File: src/rtl/ds2431_read_streamer_pkg.sv
// rtl/ds2431_read_streamer_pkg.sv - shared types and constants for the DS2431 read streamer
package ds2431_read_streamer_pkg;

    typedef enum logic [2:0] {
        ST_IDLE = 3'd0,
        ST_LOAD = 3'd1,
        ST_WAIT = 3'd2,
        ST_HOLD = 3'd3,
        ST_REL  = 3'd4
    } rd_state_t;

    localparam logic [7:0] CMD_READ_MEMORY   = 8'hF0;
    localparam logic [7:0] LAST_ADDR_DEFAULT = 8'h8F;

endpackage

File: src/rtl/ds2431_read_streamer_ow_dq_sync.sv
// rtl/ds2431_read_streamer_ow_dq_sync.sv - 1-Wire DQ synchroniser with falling-edge detect
//  i_clk, i_nRst : clock, asynchronous active-low reset
//  i_dq_in       : raw asynchronous line level
//  o_dq_s        : synchronised line level
//  o_fall        : 1 while the synchronised level has just gone 1 -> 0
module ow_dq_sync
    import ds2431_read_streamer_pkg::*;
#(
    parameter int SYNC_STAGES = 2
) (
    input  logic i_clk,
    input  logic i_nRst,
    input  logic i_dq_in,
    output logic o_dq_s,
    output logic o_fall
);

    logic [SYNC_STAGES-1:0] r_sync;
    logic                   r_prev;

    // Idle 1-Wire line is high, so reset to 1s to avoid a false fall.
    always_ff @(posedge i_clk or negedge i_nRst) begin
        if (!i_nRst) begin
            r_sync <= '1;
            r_prev <= 1'b1;
        end else begin
            r_sync <= {r_sync[SYNC_STAGES-2:0], i_dq_in};
            r_prev <= r_sync[SYNC_STAGES-1];
        end
    end

    assign o_dq_s = r_sync[SYNC_STAGES-1];
    assign o_fall = r_prev & ~r_sync[SYNC_STAGES-1];

endmodule

File: src/rtl/ds2431_read_streamer.sv
// rtl/ds2431_read_streamer.sv - READ MEMORY data phase: streams bytes LSB-first in master read slots
//  i_clk, i_nRst       : clock, asynchronous active-low reset
//  i_start, i_ta1/ta2  : begin streaming from {ta2,ta1}
//  i_abort             : stop the session immediately (wins over start)
//  i_dq_in / o_dq_pull : raw line level / open-drain pull-low enable
//  o_mem_addr/i_row_dat: row select and combinational 64-bit row data
//  o_busy, o_byte_done, o_cur_addr : session status
module ds2431_read_streamer
    import ds2431_read_streamer_pkg::*;
#(
    parameter int         HOLD_CYC    = 30,
    parameter int         SYNC_STAGES = 2,
    parameter logic [7:0] LAST_ADDR   = LAST_ADDR_DEFAULT
) (
    input  logic        i_clk,
    input  logic        i_nRst,
    input  logic        i_start,
    input  logic [7:0]  i_ta1,
    input  logic [7:0]  i_ta2,
    input  logic        i_abort,
    input  logic        i_dq_in,
    output logic        o_dq_pull,
    output logic [7:0]  o_mem_addr,
    input  logic [63:0] i_row_dat,
    output logic        o_busy,
    output logic        o_byte_done,
    output logic [15:0] o_cur_addr
);

    localparam int             TW        = $clog2(HOLD_CYC + 1);
    localparam logic [TW-1:0]  HOLD_LOAD = TW'(HOLD_CYC);

    rd_state_t     r_state,     w_state;
    logic [15:0]   r_cur_addr,  w_cur_addr;
    logic [7:0]    r_shreg,     w_shreg;
    logic [2:0]    r_bitcnt,    w_bitcnt;
    logic [TW-1:0] r_timer,     w_timer;
    logic          r_dq_pull,   w_dq_pull;
    logic          r_busy,      w_busy;
    logic          r_byte_done, w_byte_done;

    logic          w_dq_s;
    logic          w_fall;
    logic [7:0]    w_row_byte;
    logic          w_in_range;

    ow_dq_sync #(.SYNC_STAGES(SYNC_STAGES)) u_sync (
        .i_clk   (i_clk),
        .i_nRst  (i_nRst),
        .i_dq_in (i_dq_in),
        .o_dq_s  (w_dq_s),
        .o_fall  (w_fall)
    );

    // Row select always follows the current address, so row_dat is already
    // valid for the byte being loaded; row crossings need no special case.
    assign o_mem_addr = r_cur_addr[7:0];
    assign w_row_byte = i_row_dat[{r_cur_addr[2:0], 3'b000} +: 8];
    // Full 16-bit compare: any non-zero high byte is out of range.
    assign w_in_range = (r_cur_addr <= {8'h00, LAST_ADDR});

    always_comb begin
        w_state     = r_state;
        w_cur_addr  = r_cur_addr;
        w_shreg     = r_shreg;
        w_bitcnt    = r_bitcnt;
        w_timer     = r_timer;
        w_dq_pull   = r_dq_pull;
        w_busy      = r_busy;
        w_byte_done = 1'b0;
        if (i_abort) begin
            w_state   = ST_IDLE;
            w_dq_pull = 1'b0;
            w_busy    = 1'b0;
        end else begin
            case (r_state)
                ST_IDLE: begin
                    if (i_start) begin
                        w_cur_addr = {i_ta2, i_ta1};
                        w_busy     = 1'b1;
                        w_state    = ST_LOAD;
                    end
                end
                ST_LOAD: begin
                    w_shreg  = w_in_range ? w_row_byte : 8'hFF;
                    w_bitcnt = 3'd0;
                    w_state  = ST_WAIT;
                end
                ST_WAIT: begin
                    if (w_fall) begin
                        w_dq_pull = ~r_shreg[0];
                        w_timer   = HOLD_LOAD;
                        w_state   = ST_HOLD;
                    end
                end
                ST_HOLD: begin
                    // Release on the edge where the count reaches 0 so the
                    // pull lasts exactly HOLD_CYC clocks; the line is blanked.
                    if (r_timer <= TW'(1)) begin
                        w_timer   = '0;
                        w_dq_pull = 1'b0;
                        w_state   = ST_REL;
                    end else begin
                        w_timer = r_timer - TW'(1);
                    end
                end
                ST_REL: begin
                    if (w_dq_s) begin
                        w_shreg  = {1'b1, r_shreg[7:1]};
                        w_bitcnt = r_bitcnt + 3'd1;
                        if (r_bitcnt == 3'd7) begin
                            w_byte_done = 1'b1;
                            w_cur_addr  = r_cur_addr + 16'd1;
                            w_state     = ST_LOAD;
                        end else begin
                            w_state = ST_WAIT;
                        end
                    end
                end
                default: begin
                    w_state   = ST_IDLE;
                    w_dq_pull = 1'b0;
                    w_busy    = 1'b0;
                end
            endcase
        end
    end

    always_ff @(posedge i_clk or negedge i_nRst) begin
        if (!i_nRst) begin
            r_state     <= ST_IDLE;
            r_cur_addr  <= 16'h0000;
            r_shreg     <= 8'hFF;
            r_bitcnt    <= 3'd0;
            r_timer     <= '0;
            r_dq_pull   <= 1'b0;
            r_busy      <= 1'b0;
            r_byte_done <= 1'b0;
        end else begin
            r_state     <= w_state;
            r_cur_addr  <= w_cur_addr;
            r_shreg     <= w_shreg;
            r_bitcnt    <= w_bitcnt;
            r_timer     <= w_timer;
            r_dq_pull   <= w_dq_pull;
            r_busy      <= w_busy;
            r_byte_done <= w_byte_done;
        end
    end

    assign o_dq_pull   = r_dq_pull;
    assign o_busy      = r_busy;
    assign o_byte_done = r_byte_done;
    assign o_cur_addr  = r_cur_addr;

endmodule

File: config.mk
export PLATFORM = asap7
export DESIGN_NAME = ds2431_read_streamer
export DESIGN_NICKNAME = d
export VERILOG_FILES = /design/src/rtl/ds2431_read_streamer_pkg.sv /design/src/rtl/ds2431_read_streamer_ow_dq_sync.sv /design/src/rtl/ds2431_read_streamer.sv
export SDC_FILE = /design/constraint.sdc
export NUM_CORES = 1
export LEC_CHECK = 0
export BUFFER_PORTS_ARGS = -buffer_cell BUFx2_ASAP7_75t_R
export CAP_MARGIN = 20
export CORE_MARGIN = 1
export CORE_UTILIZATION = 35
export CORNER = TC
export CTS_BUF_LIST = BUFx8_ASAP7_75t_R BUFx16f_ASAP7_75t_R
export DETAILED_ROUTE_END_ITERATION = 8
export PLACE_DENSITY = 0.63
export SLEW_MARGIN = 40
export SYNTH_ARGS = -nofsm -noshare
export SYNTH_HDL_FRONTEND = slang
export SYNTH_HIERARCHICAL = 1
export SYNTH_MINIMUM_KEEP_SIZE = 0
export SYNTH_SLANG_ARGS = --single-unit
File: constraint.sdc
# times in ps, capacitances in fF
create_clock -name i_clk -period 850 [get_ports i_clk]
set_clock_uncertainty 20 [all_clocks]
set_input_delay 127.5 -clock i_clk [delete_from_list [all_inputs] [get_ports i_clk]]
set_output_delay 127.5 -clock i_clk [all_outputs]
set_load 2 [all_outputs]
# Word-level counts from Yosys, hierarchy flattened
# Cells that the tools add are included.
[totals] reg_bits=41 latch_bits=0 ramBits=0 romBits=0 in_bits=85 out_inout_bits=27 word_cells=77 memories=0
[op_classes] n_addsub=3 n_mul=0 div_mod_pow=0 magnitude_cmp=2 eq_ne=15 shift=1 mux=30 bitwise=4 reduce_logical=12
[ops] operator="$shiftx 64x7->8" n=1
[ops] operator="$mux 16" n=3
[ops] operator="$pmux 16 s2" n=1
[ops] operator="$mux 3" n=6
[ops] operator="$add 16x1->16 const B" n=1
[ops] operator="$le 16x8->1 const B" n=1
[ops] operator="$mux 8" n=2
[ops] operator="$pmux 8 s2" n=1
[ops] operator="$pmux 3 s5" n=1
[ops] operator="$mux 5" n=2
[ops] operator="$pmux 5 s2" n=1
[ops] operator="$mux 1" n=9
[ops] operator="$reduce_and 3->1" n=3
[ops] operator="$ne 2x1->1 const B" n=4
[ops] operator="$eq 3x2->1 const B" n=2
[ops] operator="$eq 3x3->1 const B" n=2
[ops] operator="$ne 3x2->1 const B" n=2
[ops] operator="$ne 3x3->1 const B" n=2
[ops] operator="$pmux 3 s2" n=1
[ops] operator="$reduce_bool 2->1" n=3
[ops] operator="$le 5x1->1 const B" n=1
[ops] operator="$reduce_and 5->1" n=1
[ops] operator="$sub 5x1->5 const B" n=1
[ops] operator="$ne 2x2->1 const B" n=2
[ops] operator="12 further kinds" n=14

# Longest topological paths before layout
# Gate-level depths: netlist (run 1).
[depth] ltp_word=5 depth_mapped=8

# Cells and area by module
# The synthesis (run 1) kept the hierarchy.
[modules_own_cells] mod="ds2431_read_streamer" n_inst=1 cells_per_inst=398 area_each_um2=46.000
[modules_own_cells] mod="ow_dq_sync" n_inst=1 cells_per_inst=7 area_each_um2=1.458

# Worst setup path after synthesis (run 1)
# OpenSTA, ideal clock, no wires.
[synth_path] kind="reg-to-output" start="reg r_cur_addr[1] (netlist: o_cur_addr[1])" end="out o_mem_addr[1]" t_arrival_ps=193.5 t_required_ps=702.5 path_slack_ps=509.0 path_stages_with_launch=6 n_path_buf=4 cell_sequence="DFFASRHQNx1 > BUFx6f > BUFx2 > BUFx2 > INVx1 > BUFx2"
[synth_lines] element="start: declaration" line="ds2431_read_streamer.sv:34" source="logic [15:0] r_cur_addr, w_cur_addr;"
[synth_lines] element="start signal: assignment" line="ds2431_read_streamer.sv:141" source="r_cur_addr <= w_cur_addr;"
[synth_lines] element="end: declaration" line="ds2431_read_streamer.sv:23" source="output logic [7:0] o_mem_addr,"
# No word-level cell between the ends.

# Final worst setup path (run 1)
[layout_path] start="reg r_cur_addr[0] (netlist: o_cur_addr[0])" end="out o_cur_addr[0]"
[layout_lines] element="end: declaration" line="ds2431_read_streamer.sv:27" source="output logic [15:0] o_cur_addr"
# No word-level cell between the ends.

==> tab_implementation.tex, run 1 <==
\begin{tabular}{lr}
\hline
Metric & Value \\
\hline
\multicolumn{2}{l}{\textbf{Status}} \\
\quad Outcome & complete, no violations \\
\multicolumn{2}{l}{\textbf{GRT}} \\
\quad Global-route wire length before repair & 1809 um \\
\quad Maximum number of pins on one net before global-route repair & 47 \\
\quad GRT Resource Usage Total & 7.529\% \\
\quad Number of global-route vias before repair & 4097 \\
\quad Final global-route overflow total & 0 \\
\multicolumn{2}{l}{\textbf{Die}} \\
\quad Initial Util & 36.05\% \\
\quad Placeable core region & 131.7 sq um \\
\quad Top Ports & 112 \\
\quad Floorplan die height & 13.64 um \\
\quad Die area & 186.2 sq um \\
\quad Die Width & 13.64 um \\
\quad Number of core rows & 42 \\
\multicolumn{2}{l}{\textbf{Detailed routing}} \\
\quad Number of nets with antenna violations after detailed routing & 0 \\
\quad Wire length reported by the detailed router & 1114 um \\
\quad Vias per cell & 6.681 \\
\quad Routed length on M3 & 546 um \\
\quad Violation count after the first detailed-routing iteration & 128 \\
\quad Total via count in the routed design & 4142 \\
\quad Wire length on M2 & 395 um \\
\quad Post-detailed-route DRC marker count & 0 \\
\quad Final routed wire length divided by cell count & 1.797 um \\
\quad Pre-Repair DR Iteration Count & 3 \\
\quad Wire length on M4 & 104 um \\
\multicolumn{2}{l}{\textbf{Critical path}} \\
\quad Cell with the largest stage delay on the worst path & DFFASRHQNx1\_ASAP7\_75t\_R \\
\quad Worst-case reg-to-reg path depth & 5 \\
\quad Highest fanout seen on the critical path & 22 \\
\quad Required @ worst endpoint & 703 ps \\
\quad Type of the setup path with the least slack & flop to output port \\
\quad WP data arrival & 298 ps \\
\quad Cells along the critical path & INVx1 -> BUFx2 \\
\quad Worst setup SP type & flop \\
\quad Launch point of the worst reg-to-reg path & r\_state[2]\$\_DFFE\_PN0P\_ \\
\quad Worst Setup End Kind & output port \\
\quad Slowest stage delay, CP & 113 ps \\
\quad Destination of the worst register-to-register timing path & o\_cur\_addr[0]\$\_DFFE\_PN0P\_ \\
\quad Setup slack, reg-to-reg & 446 ps \\
\multicolumn{2}{l}{\textbf{Power}} \\
\quad Internal power summed over all cells & 0.2101 mW \\
\quad Switching part of the total power & 40.94\% \\
\quad Worst vdd rail ir drop & 1.633 mV \\
\quad Net switching component of the power & 0.1456 mW \\
\quad Leakage & 40.61 nW \\
\quad Fraction of power consumed by combinational cells & 56.4\% \\
\quad Part of the power in the clock network & 11.1\% \\
\quad P per Cell Area & 6021 mW/mm\^{}2 \\
\quad Part of the power in registers & 32.5\% \\
\multicolumn{2}{l}{\textbf{Synthesis}} \\
\quad Portion of the post-synthesis area used by sequential elements & 32.75\% \\
\quad Largest area contributor in the synthesized netlist & DFFASRHQNx1\_ASAP7\_75t\_R \\
\quad Most instantiated flip-flop cell in the synthesis netlist & DFFASRHQNx1\_ASAP7\_75t\_R \\
\quad Post-synthesis instance area & 47.46 sq um \\
\quad Gate count after technology mapping & 405 \\
\quad Mean instance size in the synthesized netlist & 0.1172 sq um \\
\quad Fraction of registers with async set/reset & 100.0\% \\
\quad Flip-flop and latch count after synthesis & 41 \\
\quad Count of yosys warnings during synthesis & 33 \\
\quad Unique masters post-synth & 33 \\
\quad Synth top area share & 32.75\% \\
\quad Cell types with the largest area share after synthesis & DFFASRHQNx1\_ASAP7\_75t\_R (33\%), OA211x2\_ASAP7\_75t\_R (8.8\%), NAND2x1\_ASAP7\_75t\_R (8.1\%) \\
\multicolumn{2}{l}{\textbf{Cells and area}} \\
\quad Share of post-route cells with drive strength above 1 & 36.75\% \\
\quad Most frequent standard cell in the layout excluding fill and tap cells & BUFx2\_ASAP7\_75t\_R \\
\quad Final nets & 620 \\
\quad Commonest non-fill, non-tap cells in the layout & BUFx2\_ASAP7\_75t\_R (111), INVx1\_ASAP7\_75t\_R (76), NAND2x1\_ASAP7\_75t\_R (44) \\
\quad Final std cells w/o fill & 620 \\
\quad Fin util & 44.87\% \\
\quad Layout Cell Area excl Fill & 59.08 sq um \\
\quad Total inserted antenna cells & 0 \\
\quad Area growth from synthesis to layout & 24.49\% \\
\multicolumn{2}{l}{\textbf{STA}} \\
\quad Worst-case headroom to the max-slew limit & 45.30\% \\
\quad Slew at the pin with the worst max-slew slack & 175.0 ps \\
\quad Timing-limited maximum frequency & 2247 MHz \\
\quad Setup violators final & 0 \\
\quad Number of slew-limit violations in the final report & 0 \\
\quad Clock period minus worst slack & 445.1 ps \\
\quad Count of final hold-check violations & 0 \\
\quad Post-route fraction of the period consumed by the critical path & 52.37\% \\
\quad Setup repair after global routing missed its margin & false \\
\quad Fin Setup TNS & 0 ps \\
\quad Final Worst Setup Slack & 404.9 ps \\
\multicolumn{2}{l}{\textbf{Min path}} \\
\quad Number of stages on the worst hold path & 1 \\
\quad Hold path endpoint & u\_sync/r\_sync[1]\$\_DFF\_PN1\_ \\
\quad HP Start & u\_sync/r\_sync[0]\$\_DFF\_PN1\_ \\
\quad Classification of the worst-slack hold path & flop to flop \\
\multicolumn{2}{l}{\textbf{Place}} \\
\quad Worst setup slack before clock tree synthesis & 447.4 ps \\
\quad Routability congestion estimate from global placement & 0.5383 \\
\quad Standard cell area after detailed placement & 57.72 sq um \\
\quad Dpl cells & 609 \\
\quad Post-detailed-placement half-perimeter wirelength & 876.5 um \\
\quad Port Buf Inserts & 111 \\
\multicolumn{2}{l}{\textbf{Clock tree}} \\
\quad Cell chosen for the clock root & BUFx8\_ASAP7\_75t\_R \\
\quad Number of buffers inserted by hold repair at cts & 0 \\
\quad TritonCTS clock tree & done \\
\quad \# resized after CTS & 0 \\
\quad TritonCTS Buffers & 5 \\
\quad Clock transition at path regs & 16 ps \\
\quad Max H-tree Level & 2 \\
\quad Clock latency of the later-clocked register in the worst-skew pair & 48 ps \\
\quad Number of buffers on the longest clock path & 2 \\
\quad Post-CTS setup repair buffer count & 0 \\
\quad Number of clock sinks & 41 \\
\multicolumn{2}{l}{\textbf{Job}} \\
\quad Maximum capacitance violations & 0 \\
\hline
\end{tabular}
-- final cells by class --
class                   instances  area (sq um)
fillers                       715         72.58
well taps                      84         2.449
clock buffers                   5        0.8748
repair buffers                118         9.113
flip-flops and latches         41         15.54
tie cells                      41         1.793
multi-input cells             254         25.89
inverters                      74         3.281
clock inverters                 3        0.1312
-- cell families (layout without fill, tap and decap cells) --
kind of cell | count (synthesis) | count (layout) | synth area share (%)
other | 2 | 41 | 0.1843
AOI/OAI and AO/OA | 128 | 128 | 30.29
DFF | 41 | 41 | 32.75
buffers and inverters | 108 | 200 | 12.50
and+or+nand+nor | 126 | 126 | 24.27
-- critical path, delay by kind of cell, from the launching register on --
kind,cells,cell delay (ps)
flops,1,113
buf+inv,2,128
-- synth_stat cells, types with 4 or more instances --
cell                     instances
OR3x1_ASAP7_75t_R               30
OA211x2_ASAP7_75t_R             36
AO32x1_ASAP7_75t_R               6
NAND2x1_ASAP7_75t_R             44
OAI21x1_ASAP7_75t_R              8
OA21x2_ASAP7_75t_R              16
OR2x2_ASAP7_75t_R                4
BUFx2_ASAP7_75t_R               30
AO22x1_ASAP7_75t_R               9
AND4x1_ASAP7_75t_R               4
DFFASRHQNx1_ASAP7_75t_R         41
AND2x2_ASAP7_75t_R               6
NOR2x1_ASAP7_75t_R              13
AO21x1_ASAP7_75t_R              35
OR4x1_ASAP7_75t_R               10
OA222x2_ASAP7_75t_R              6
INVx1_ASAP7_75t_R               73
AND3x1_ASAP7_75t_R               9
-- routing by layer --
layer | vias up | share of wire, % | GRT usage, %
M7 | - | 0 | 0
M6 | 0 | 0 | 0
M4 | 75 | 9.3 | 2.974
M3 | 252 | 49 | 15.60
M5 | 0 | 6.1 | 2.651
M1 | 1613 | - | -
M2 | 2202 | 35 | 15.46
-- state kept, by name, summed over array words and instances, names as in the netlist, 2 cells and up --
register	cells
o_cur_addr	16
r_bitcnt	3
u_sync/r_sync	2
r_state	3
r_timer	5
r_shreg	8
-- worst max path at each step --
stage	from	endpoint	slack [ps]	depth (start not counted)
2_1_floorplan	o_cur_addr[1]$_DFFE_PN0P_	o_mem_addr[1]	509	5
3_3_place_gp	r_state[2]$_DFFE_PN0P_	o_cur_addr[0]$_DFFE_PN0P_	451	5
3_5_place_dp	r_state[2]$_DFFE_PN0P_	o_cur_addr[0]$_DFFE_PN0P_	447	5
4_1_cts	o_cur_addr[0]$_DFFE_PN0P_	o_cur_addr[0]	405	2
5_1_grt	o_cur_addr[0]$_DFFE_PN0P_	o_cur_addr[0]	389	2
6_report	o_cur_addr[0]$_DFFE_PN0P_	o_cur_addr[0]	405	2
-- metrics by stage --
stage                     power [mW]  hold slack [ps]
final                         0.3557            27.51
after global routing          0.3710            30.35
after CTS                     0.3538            27.88
after detailed placement      0.3140            28.05
after global placement        0.3116            28.02
after floorplan               0.2829            26.63
-- power by group through the flow --
stage               clock network (mW)  registers [mW]  logic (mW)
CTS                             0.0402           0.120       0.193
floorplan                            0           0.106       0.177
detailed placement                   0           0.121       0.193
global route                    0.0420           0.118       0.211
finish                          0.0394           0.116       0.201
global placement                     0           0.121       0.190
Power figures use the tool's default switching activity.
==> inputs of run 2 (changes only) <==
==> constraint.sdc (replaced) <==
# times in ps, capacitances in fF
create_clock -name i_clk -period 425 [get_ports i_clk]
set_clock_uncertainty 20 [all_clocks]
set_input_delay 63.75 -clock i_clk [delete_from_list [all_inputs] [get_ports i_clk]]
set_output_delay 63.75 -clock i_clk [all_outputs]
set_load 2 [all_outputs]
==> tab_implementation.tex, run 2 (synthesis gave the netlist of run 1 again) <==
\begin{tabular}{lr}
\hline
Metric & Value \\
\hline
\multicolumn{2}{l}{\textbf{Status}} \\
\quad Outcome & complete, no violations \\
\multicolumn{2}{l}{\textbf{Cells and area}} \\
\quad Final nets & 621 \\
\quad Layout Cell Area excl Fill & 59.25 sq um \\
\quad Most frequent standard cell in the layout excluding fill and tap cells & BUFx2\_ASAP7\_75t\_R \\
\quad Largest register FFs & 16 \\
\quad Number of filler instances in the final layout & 716 \\
\quad Share of post-route cells with drive strength above 1 & 37.24\% \\
\quad Total inserted antenna cells & 0 \\
\quad Area growth from synthesis to layout & 24.85\% \\
\quad Commonest non-fill, non-tap cells in the layout & BUFx2\_ASAP7\_75t\_R (112), INVx1\_ASAP7\_75t\_R (74), NAND2x1\_ASAP7\_75t\_R (44) \\
\multicolumn{2}{l}{\textbf{STA}} \\
\quad Final Worst Setup Slack & 76.02 ps \\
\quad Clock period minus worst slack & 349.0 ps \\
\quad Setup repair after global routing missed its margin & false \\
\quad Timing-limited maximum frequency & 2866 MHz \\
\quad Number of slew-limit violations in the final report & 0 \\
\quad Setup violators final & 0 \\
\quad Count of final hold-check violations & 0 \\
\quad Worst-case headroom to the max-slew limit & 54.34\% \\
\quad Slew at the pin with the worst max-slew slack & 146.1 ps \\
\quad Fin Setup TNS & 0 ps \\
\quad Post-route fraction of the period consumed by the critical path & 82.11\% \\
\multicolumn{2}{l}{\textbf{Die}} \\
\quad Placeable core region & 131.7 sq um \\
\quad Die area & 186.2 sq um \\
\quad Initial Util & 36.05\% \\
\quad Top Ports & 112 \\
\quad Die Width & 13.64 um \\
\quad Number of core rows & 42 \\
\quad Floorplan die height & 13.64 um \\
\multicolumn{2}{l}{\textbf{Place}} \\
\quad Post-detailed-placement half-perimeter wirelength & 861.1 um \\
\quad Standard cell area after detailed placement & 58.01 sq um \\
\quad Port Buf Inserts & 111 \\
\quad Worst setup slack before clock tree synthesis & 80.14 ps \\
\quad Routability congestion estimate from global placement & 0.5390 \\
\multicolumn{2}{l}{\textbf{Clock tree}} \\
\quad Number of buffers on the longest clock path & 2 \\
\quad Clock transition at path regs & 16 ps \\
\quad Clock latency of the later-clocked register in the worst-skew pair & 49 ps \\
\quad Post-CTS setup repair buffer count & 0 \\
\quad Cell chosen for the clock root & BUFx8\_ASAP7\_75t\_R \\
\quad Number of buffers inserted by hold repair at cts & 1 \\
\quad Number of clock sinks & 41 \\
\quad \# resized after CTS & 0 \\
\quad TritonCTS Buffers & 5 \\
\quad TritonCTS clock tree & done \\
\quad Max H-tree Level & 2 \\
\multicolumn{2}{l}{\textbf{Detailed routing}} \\
\quad Pre-Repair DR Iteration Count & 2 \\
\quad Wire length reported by the detailed router & 1099 um \\
\quad Number of nets with antenna violations after detailed routing & 0 \\
\quad Final routed wire length divided by cell count & 1.770 um \\
\quad Total via count in the routed design & 4124 \\
\quad Violation count after the first detailed-routing iteration & 95 \\
\quad Post-detailed-route DRC marker count & 0 \\
\quad Vias per cell & 6.641 \\
\multicolumn{2}{l}{\textbf{GRT}} \\
\quad GRT Resource Usage Total & 7.503\% \\
\quad Global-route wire length before repair & 1818 um \\
\quad GR Util M4 & 2.690\% \\
\quad Most Used Layer, Global Route & M2 \\
\quad Number of global-route vias before repair & 4132 \\
\quad Global routing M2 resource utilization & 15.56\% \\
\quad Final global-route overflow total & 0 \\
\quad Maximum number of pins on one net before global-route repair & 69 \\
\quad M3 track utilization from global routing & 15.02\% \\
\multicolumn{2}{l}{\textbf{Critical path}} \\
\quad WP data arrival & 371 ps \\
\quad Required @ worst endpoint & 447 ps \\
\quad Highest fanout seen on the critical path & 19 \\
\quad Destination of the worst register-to-register timing path & o\_cur\_addr[0]\$\_DFFE\_PN0P\_ \\
\quad Worst-case reg-to-reg path depth & 4 \\
\quad Launch point of the worst reg-to-reg path & r\_state[0]\$\_DFFE\_PN0P\_ \\
\quad Worst Setup End Kind & flop \\
\quad Worst setup SP type & flop \\
\quad Setup slack, reg-to-reg & 76 ps \\
\quad Type of the setup path with the least slack & flop to flop \\
\multicolumn{2}{l}{\textbf{Job}} \\
\quad Maximum capacitance violations & 0 \\
\multicolumn{2}{l}{\textbf{Power}} \\
\quad P per Cell Area & 12090 mW/mm\^{}2 \\
\quad Post-route total power & 0.7166 mW \\
\quad Worst vdd rail ir drop & 3.499 mV \\
\quad Leakage & 41.00 nW \\
\multicolumn{2}{l}{\textbf{Min path}} \\
\quad Classification of the worst-slack hold path & input port to async pin \\
\hline
\end{tabular}
==> run 2: cell types whose count changed in the layout (fill, tap and decap cells not counted), sizes merged <==
cell,change
BUF,+2
INV,-1
==> run 2: critical path, stage by stage (launching register included) <==
cell                     delay, ps
DFFASRHQNx1_ASAP7_75t_R         96
NAND2x1_ASAP7_75t_R             41
OR4x1_ASAP7_75t_R               98
OR3x1_ASAP7_75t_R               46
OA211x2_ASAP7_75t_R             37
==> run 2: through the flow <==
stage	hold slack [ps]	utilization (%)	std cells
finish	2.117	45.01	621
global route	2.514	45.01	621
CTS	2.130	45.01	621
detailed placement	28.85	44.06	612
global placement	29.04	43.71	610
floorplan	17.08	-	444
==> run 2: layer usage <==
metal	wire length (um)	vias up	share of wire (%)
M3	518	227	47
M1	-	1615	-
M2	406	2209	37
M4	95	73	8.6
M5	78	0	7.1
M6	0	0	0
M7	0	-	0
==> run 2: final cells by class <==
class | count | area, sq um | share of cell area, %
clock buffer | 6 | 1.050 | 1.772
tap | 84 | 2.449 | 4.134
clock inverter | 2 | 0.1166 | 0.1969
inverter | 74 | 3.281 | 5.536
tie | 41 | 1.793 | 3.027
multi-input combinational | 254 | 25.89 | 43.70
sequential | 41 | 15.54 | 26.23
timing repair buffer | 119 | 9.127 | 15.40
==> run 2: power by group <==
group	total, mW	switching, mW	internal (mW)
logic	0.409	0.203	0.207
registers	0.219	0.0493	0.170
clock network	0.0880	0.0387	0.0493
==> run 2: worst max path at each step <==
stage | endpoint | from | slack (ps)
6_report | o_cur_addr[0]$_DFFE_PN0P_ | r_state[0]$_DFFE_PN0P_ | 76
2_1_floorplan | o_cur_addr[15]$_DFFE_PN0P_ | r_bitcnt[2]$_DFFE_PN0P_ | 127
3_5_place_dp | o_cur_addr[0]$_DFFE_PN0P_ | r_state[0]$_DFFE_PN0P_ | 80
5_1_grt | o_cur_addr[0]$_DFFE_PN0P_ | r_state[0]$_DFFE_PN0P_ | 63
3_3_place_gp | o_cur_addr[0]$_DFFE_PN0P_ | r_state[0]$_DFFE_PN0P_ | 82
4_1_cts | o_cur_addr[0]$_DFFE_PN0P_ | r_state[0]$_DFFE_PN0P_ | 77
==> inputs of run 3 (changes only) <==
--- a/config.mk
+++ b/config.mk
@@ -12,7 +12,7 @@
 export CORNER = TC
 export CTS_BUF_LIST = BUFx8_ASAP7_75t_R BUFx16f_ASAP7_75t_R
 export DETAILED_ROUTE_END_ITERATION = 8
-export PLACE_DENSITY = 0.63
+export PLACE_DENSITY = 0.65
 export SLEW_MARGIN = 40
 export SYNTH_ARGS = -nofsm -noshare
 export SYNTH_HDL_FRONTEND = slang
==> constraint.sdc (replaced) <==
# times in ps, capacitances in fF
create_clock -name i_clk -period 280 [get_ports i_clk]
set_clock_uncertainty 20 [all_clocks]
set_input_delay 42 -clock i_clk [delete_from_list [all_inputs] [get_ports i_clk]]
set_output_delay 42 -clock i_clk [all_outputs]
set_load 2 [all_outputs]
==> tab_implementation.tex, run 3 (synthesis gave the netlist of run 1 again) <==
\begin{tabular}{lr}
\hline
Metric & Value \\
\hline
\multicolumn{2}{l}{\textbf{Status}} \\
\quad Outcome & complete, but fails checks \\
\quad Failing checks & setup timing \\
\multicolumn{2}{l}{\textbf{Critical path}} \\
\quad Setup slack, reg-to-reg & -7 ps \\
\quad Highest fanout seen on the critical path & 5 \\
\quad Worst-case reg-to-reg path depth & 6 \\
\quad Launch point of the worst reg-to-reg path & r\_bitcnt[1]\$\_DFFE\_PN0P\_ \\
\quad Type of the setup path with the least slack & flop to flop \\
\quad WP data arrival & 310 ps \\
\quad Worst setup SP type & flop \\
\quad Destination of the worst register-to-register timing path & o\_cur\_addr[0]\$\_DFFE\_PN0P\_ \\
\quad Required @ worst endpoint & 303 ps \\
\quad Cell with the largest stage delay on the worst path & DFFASRHQNx1\_ASAP7\_75t\_R \\
\quad Worst Setup End Kind & flop \\
\quad Most used cell, CP & OR3x1\_ASAP7\_75t\_R \\
\quad Cells along the critical path & OR3x1 -> AND2x2 -> OR4x1 -> BUFx6f -> OR3x1 -> OA211x2 \\
\quad Slowest stage delay, CP & 62 ps \\
\multicolumn{2}{l}{\textbf{Cells and area}} \\
\quad Most frequent standard cell in the layout excluding fill and tap cells & BUFx2\_ASAP7\_75t\_R \\
\quad Layout Cell Area excl Fill & 64.44 sq um \\
\quad Largest register FFs & 16 \\
\quad Number of filler instances in the final layout & 724 \\
\quad Final nets & 676 \\
\quad Commonest non-fill, non-tap cells in the layout & BUFx2\_ASAP7\_75t\_R (117), INVx1\_ASAP7\_75t\_R (71), BUFx3\_ASAP7\_75t\_R (45) \\
\quad Area growth from synthesis to layout & 35.79\% \\
\quad Share of post-route cells with drive strength above 1 & 44.09\% \\
\quad Total inserted antenna cells & 0 \\
\multicolumn{2}{l}{\textbf{Place}} \\
\quad Worst setup slack before clock tree synthesis & -8.618 ps \\
\quad Routability congestion estimate from global placement & 0.5459 \\
\quad Standard cell area after detailed placement & 61.89 sq um \\
\quad Port Buf Inserts & 111 \\
\quad Post-detailed-placement half-perimeter wirelength & 931.6 um \\
\multicolumn{2}{l}{\textbf{GRT}} \\
\quad Number of global-route vias before repair & 4453 \\
\quad GRT Resource Usage Total & 7.779\% \\
\quad Maximum number of pins on one net before global-route repair & 26 \\
\quad Global-route wire length before repair & 1888 um \\
\quad Final global-route overflow total & 0 \\
\multicolumn{2}{l}{\textbf{STA}} \\
\quad Count of final hold-check violations & 0 \\
\quad Worst-case headroom to the max-slew limit & 59.45\% \\
\quad Clock period minus worst slack & 287.3 ps \\
\quad Number of slew-limit violations in the final report & 0 \\
\quad Setup violators final & 10 \\
\quad Fin Setup TNS & -28.05 ps \\
\quad Post-route fraction of the period consumed by the critical path & 102.6\% \\
\quad Slew at the pin with the worst max-slew slack & 129.8 ps \\
\quad Timing-limited maximum frequency & 3481 MHz \\
\quad Setup repair after global routing missed its margin & true \\
\quad Final Worst Setup Slack & -7.308 ps \\
\multicolumn{2}{l}{\textbf{Power}} \\
\quad Fraction of power consumed by combinational cells & 63.1\% \\
\quad P per Cell Area & 18810 mW/mm\^{}2 \\
\quad Worst vdd rail ir drop & 4.891 mV \\
\quad Internal power summed over all cells & 0.7373 mW \\
\quad Leakage & 49.63 nW \\
\quad Part of the power in registers & 25.7\% \\
\quad Part of the power in the clock network & 11.2\% \\
\quad Net switching component of the power & 0.4748 mW \\
\quad Switching part of the total power & 39.17\% \\
\multicolumn{2}{l}{\textbf{Min path}} \\
\quad Number of stages on the worst hold path & 3 \\
\quad Classification of the worst-slack hold path & input port to flop \\
\quad HP Start & i\_dq\_in \\
\quad Hold path endpoint & u\_sync/r\_sync[0]\$\_DFF\_PN1\_ \\
\multicolumn{2}{l}{\textbf{Detailed routing}} \\
\quad Total via count in the routed design & 4380 \\
\quad Vias per cell & 6.479 \\
\quad Violation count after the first detailed-routing iteration & 142 \\
\quad Final routed wire length divided by cell count & 1.766 um \\
\quad Wire length on M2 & 419 um \\
\quad Wire length reported by the detailed router & 1194 um \\
\quad Number of nets with antenna violations after detailed routing & 0 \\
\quad Post-detailed-route DRC marker count & 0 \\
\quad Routed length on M3 & 598 um \\
\quad Wire length on M4 & 111 um \\
\quad Pre-Repair DR Iteration Count & 4 \\
\multicolumn{2}{l}{\textbf{Clock tree}} \\
\quad TritonCTS Buffers & 5 \\
\quad Number of buffers on the longest clock path & 2 \\
\quad Cell chosen for the clock root & BUFx8\_ASAP7\_75t\_R \\
\quad Clock transition at path regs & 17 ps \\
\quad Clock latency of the later-clocked register in the worst-skew pair & 49 ps \\
\quad Number of clock sinks & 41 \\
\quad TritonCTS clock tree & done \\
\quad Max H-tree Level & 2 \\
\multicolumn{2}{l}{\textbf{Die}} \\
\quad Number of core rows & 42 \\
\quad Die Width & 13.64 um \\
\quad Placeable core region & 131.7 sq um \\
\quad Die area & 186.2 sq um \\
\quad Top Ports & 112 \\
\quad Initial Util & 36.05\% \\
\quad Floorplan die height & 13.64 um \\
\multicolumn{2}{l}{\textbf{Job}} \\
\quad Maximum capacitance violations & 0 \\
\hline
\end{tabular}
run 3: changes by cell type in the layout (fill, tap and decap cells not counted), moves of 2 or more:
cell / change
OR3x1_ASAP7_75t_R: -2
BUFx2_ASAP7_75t_R: +5
BUFx3_ASAP7_75t_R: +41
BUFx12_ASAP7_75t_R: -2
INVx1_ASAP7_75t_R: -3
BUFx6f_ASAP7_75t_R: +10
INVx2_ASAP7_75t_R: +3
OR3x2_ASAP7_75t_R: +2
run 3: worst max-delay path by stage:
stage	cells past startpoint	startpoint	slack [ps]	endpoint
2_1_floorplan	7	r_bitcnt[2]$_DFFE_PN0P_	-18	o_cur_addr[15]$_DFFE_PN0P_
3_3_place_gp	6	r_bitcnt[1]$_DFFE_PN0P_	-1	o_cur_addr[0]$_DFFE_PN0P_
3_5_place_dp	5	r_state[2]$_DFFE_PN0P_	-9	r_bitcnt[1]$_DFFE_PN0P_
4_1_cts	6	r_bitcnt[0]$_DFFE_PN0P_	-7	o_cur_addr[0]$_DFFE_PN0P_
5_1_grt	5	r_state[0]$_DFFE_PN0P_	-11	o_cur_addr[1]$_DFFE_PN0P_
6_report	6	r_bitcnt[1]$_DFFE_PN0P_	-7	o_cur_addr[0]$_DFFE_PN0P_
run 3: cell type report:
cell class / count / area [sq um] / area share [%]
clock buffers: 6 / 1.050 / 1.629
clock inverters: 2 / 0.1166 / 0.1810
inverters: 74 / 3.324 / 5.158
multi-input cells: 255 / 26.10 / 40.50
flip-flops and latches: 41 / 15.54 / 24.12
well taps: 84 / 2.449 / 3.801
tie cells: 41 / 1.793 / 2.783
repair buffers: 173 / 14.07 / 21.83
run 3: per-layer routing:
layer / track usage (%) / up-vias / part of all wire [%]
M1: - / 1728 / -
M2: 15.81 / 2314 / 35
M3: 16.34 / 266 / 50
M4: 2.908 / 72 / 9.3
M5: 2.788 / 0 / 5.4
M6: 0 / 0 / 0
M7: 0 / - / 0
run 3: stage by stage:
step	power, mW	std cells	utilization [%]	hold slack [ps]
6_report	1.212	676	48.95	7.451
2_1_floorplan	0.8630	444	-	-4.668
4_1_cts	1.200	667	48.27	6.877
3_3_place_gp	1.056	653	47.01	27.73
3_5_place_dp	1.062	653	47.01	27.61
5_1_grt	1.258	676	48.95	6.730
run 3: what timing repair did:
item / in CTS / in global routing
setup buffers: 1 / 5
endpoints found under the setup margin: 11 / 23
pin swaps: 1 / 8
endpoints found under the hold margin: 15 / 0
gates cloned: 0 / 4
hold buffers: 5 / 0
gates resized for setup: 2 / 7
run 3: critical path: cells and delay by family (launching register included):
| kind | cells | cell delay [ps] |
|---|---|---|
| AOI/OAI and AO/OA | 1 | 37 |
| buffers and inverters | 1 | 26 |
| DFF | 1 | 62 |
| and+or+nand+nor | 4 | 136 |
run 3: power by group through the flow:
stage          combinational, mW  clock [mW]  sequential, mW
6_report                   0.765       0.136           0.311
5_1_grt                    0.801       0.142           0.316
4_1_cts                    0.753       0.136           0.310
3_5_place_dp               0.749           0           0.313
3_3_place_gp               0.743           0           0.313
2_1_floorplan              0.541           0           0.322
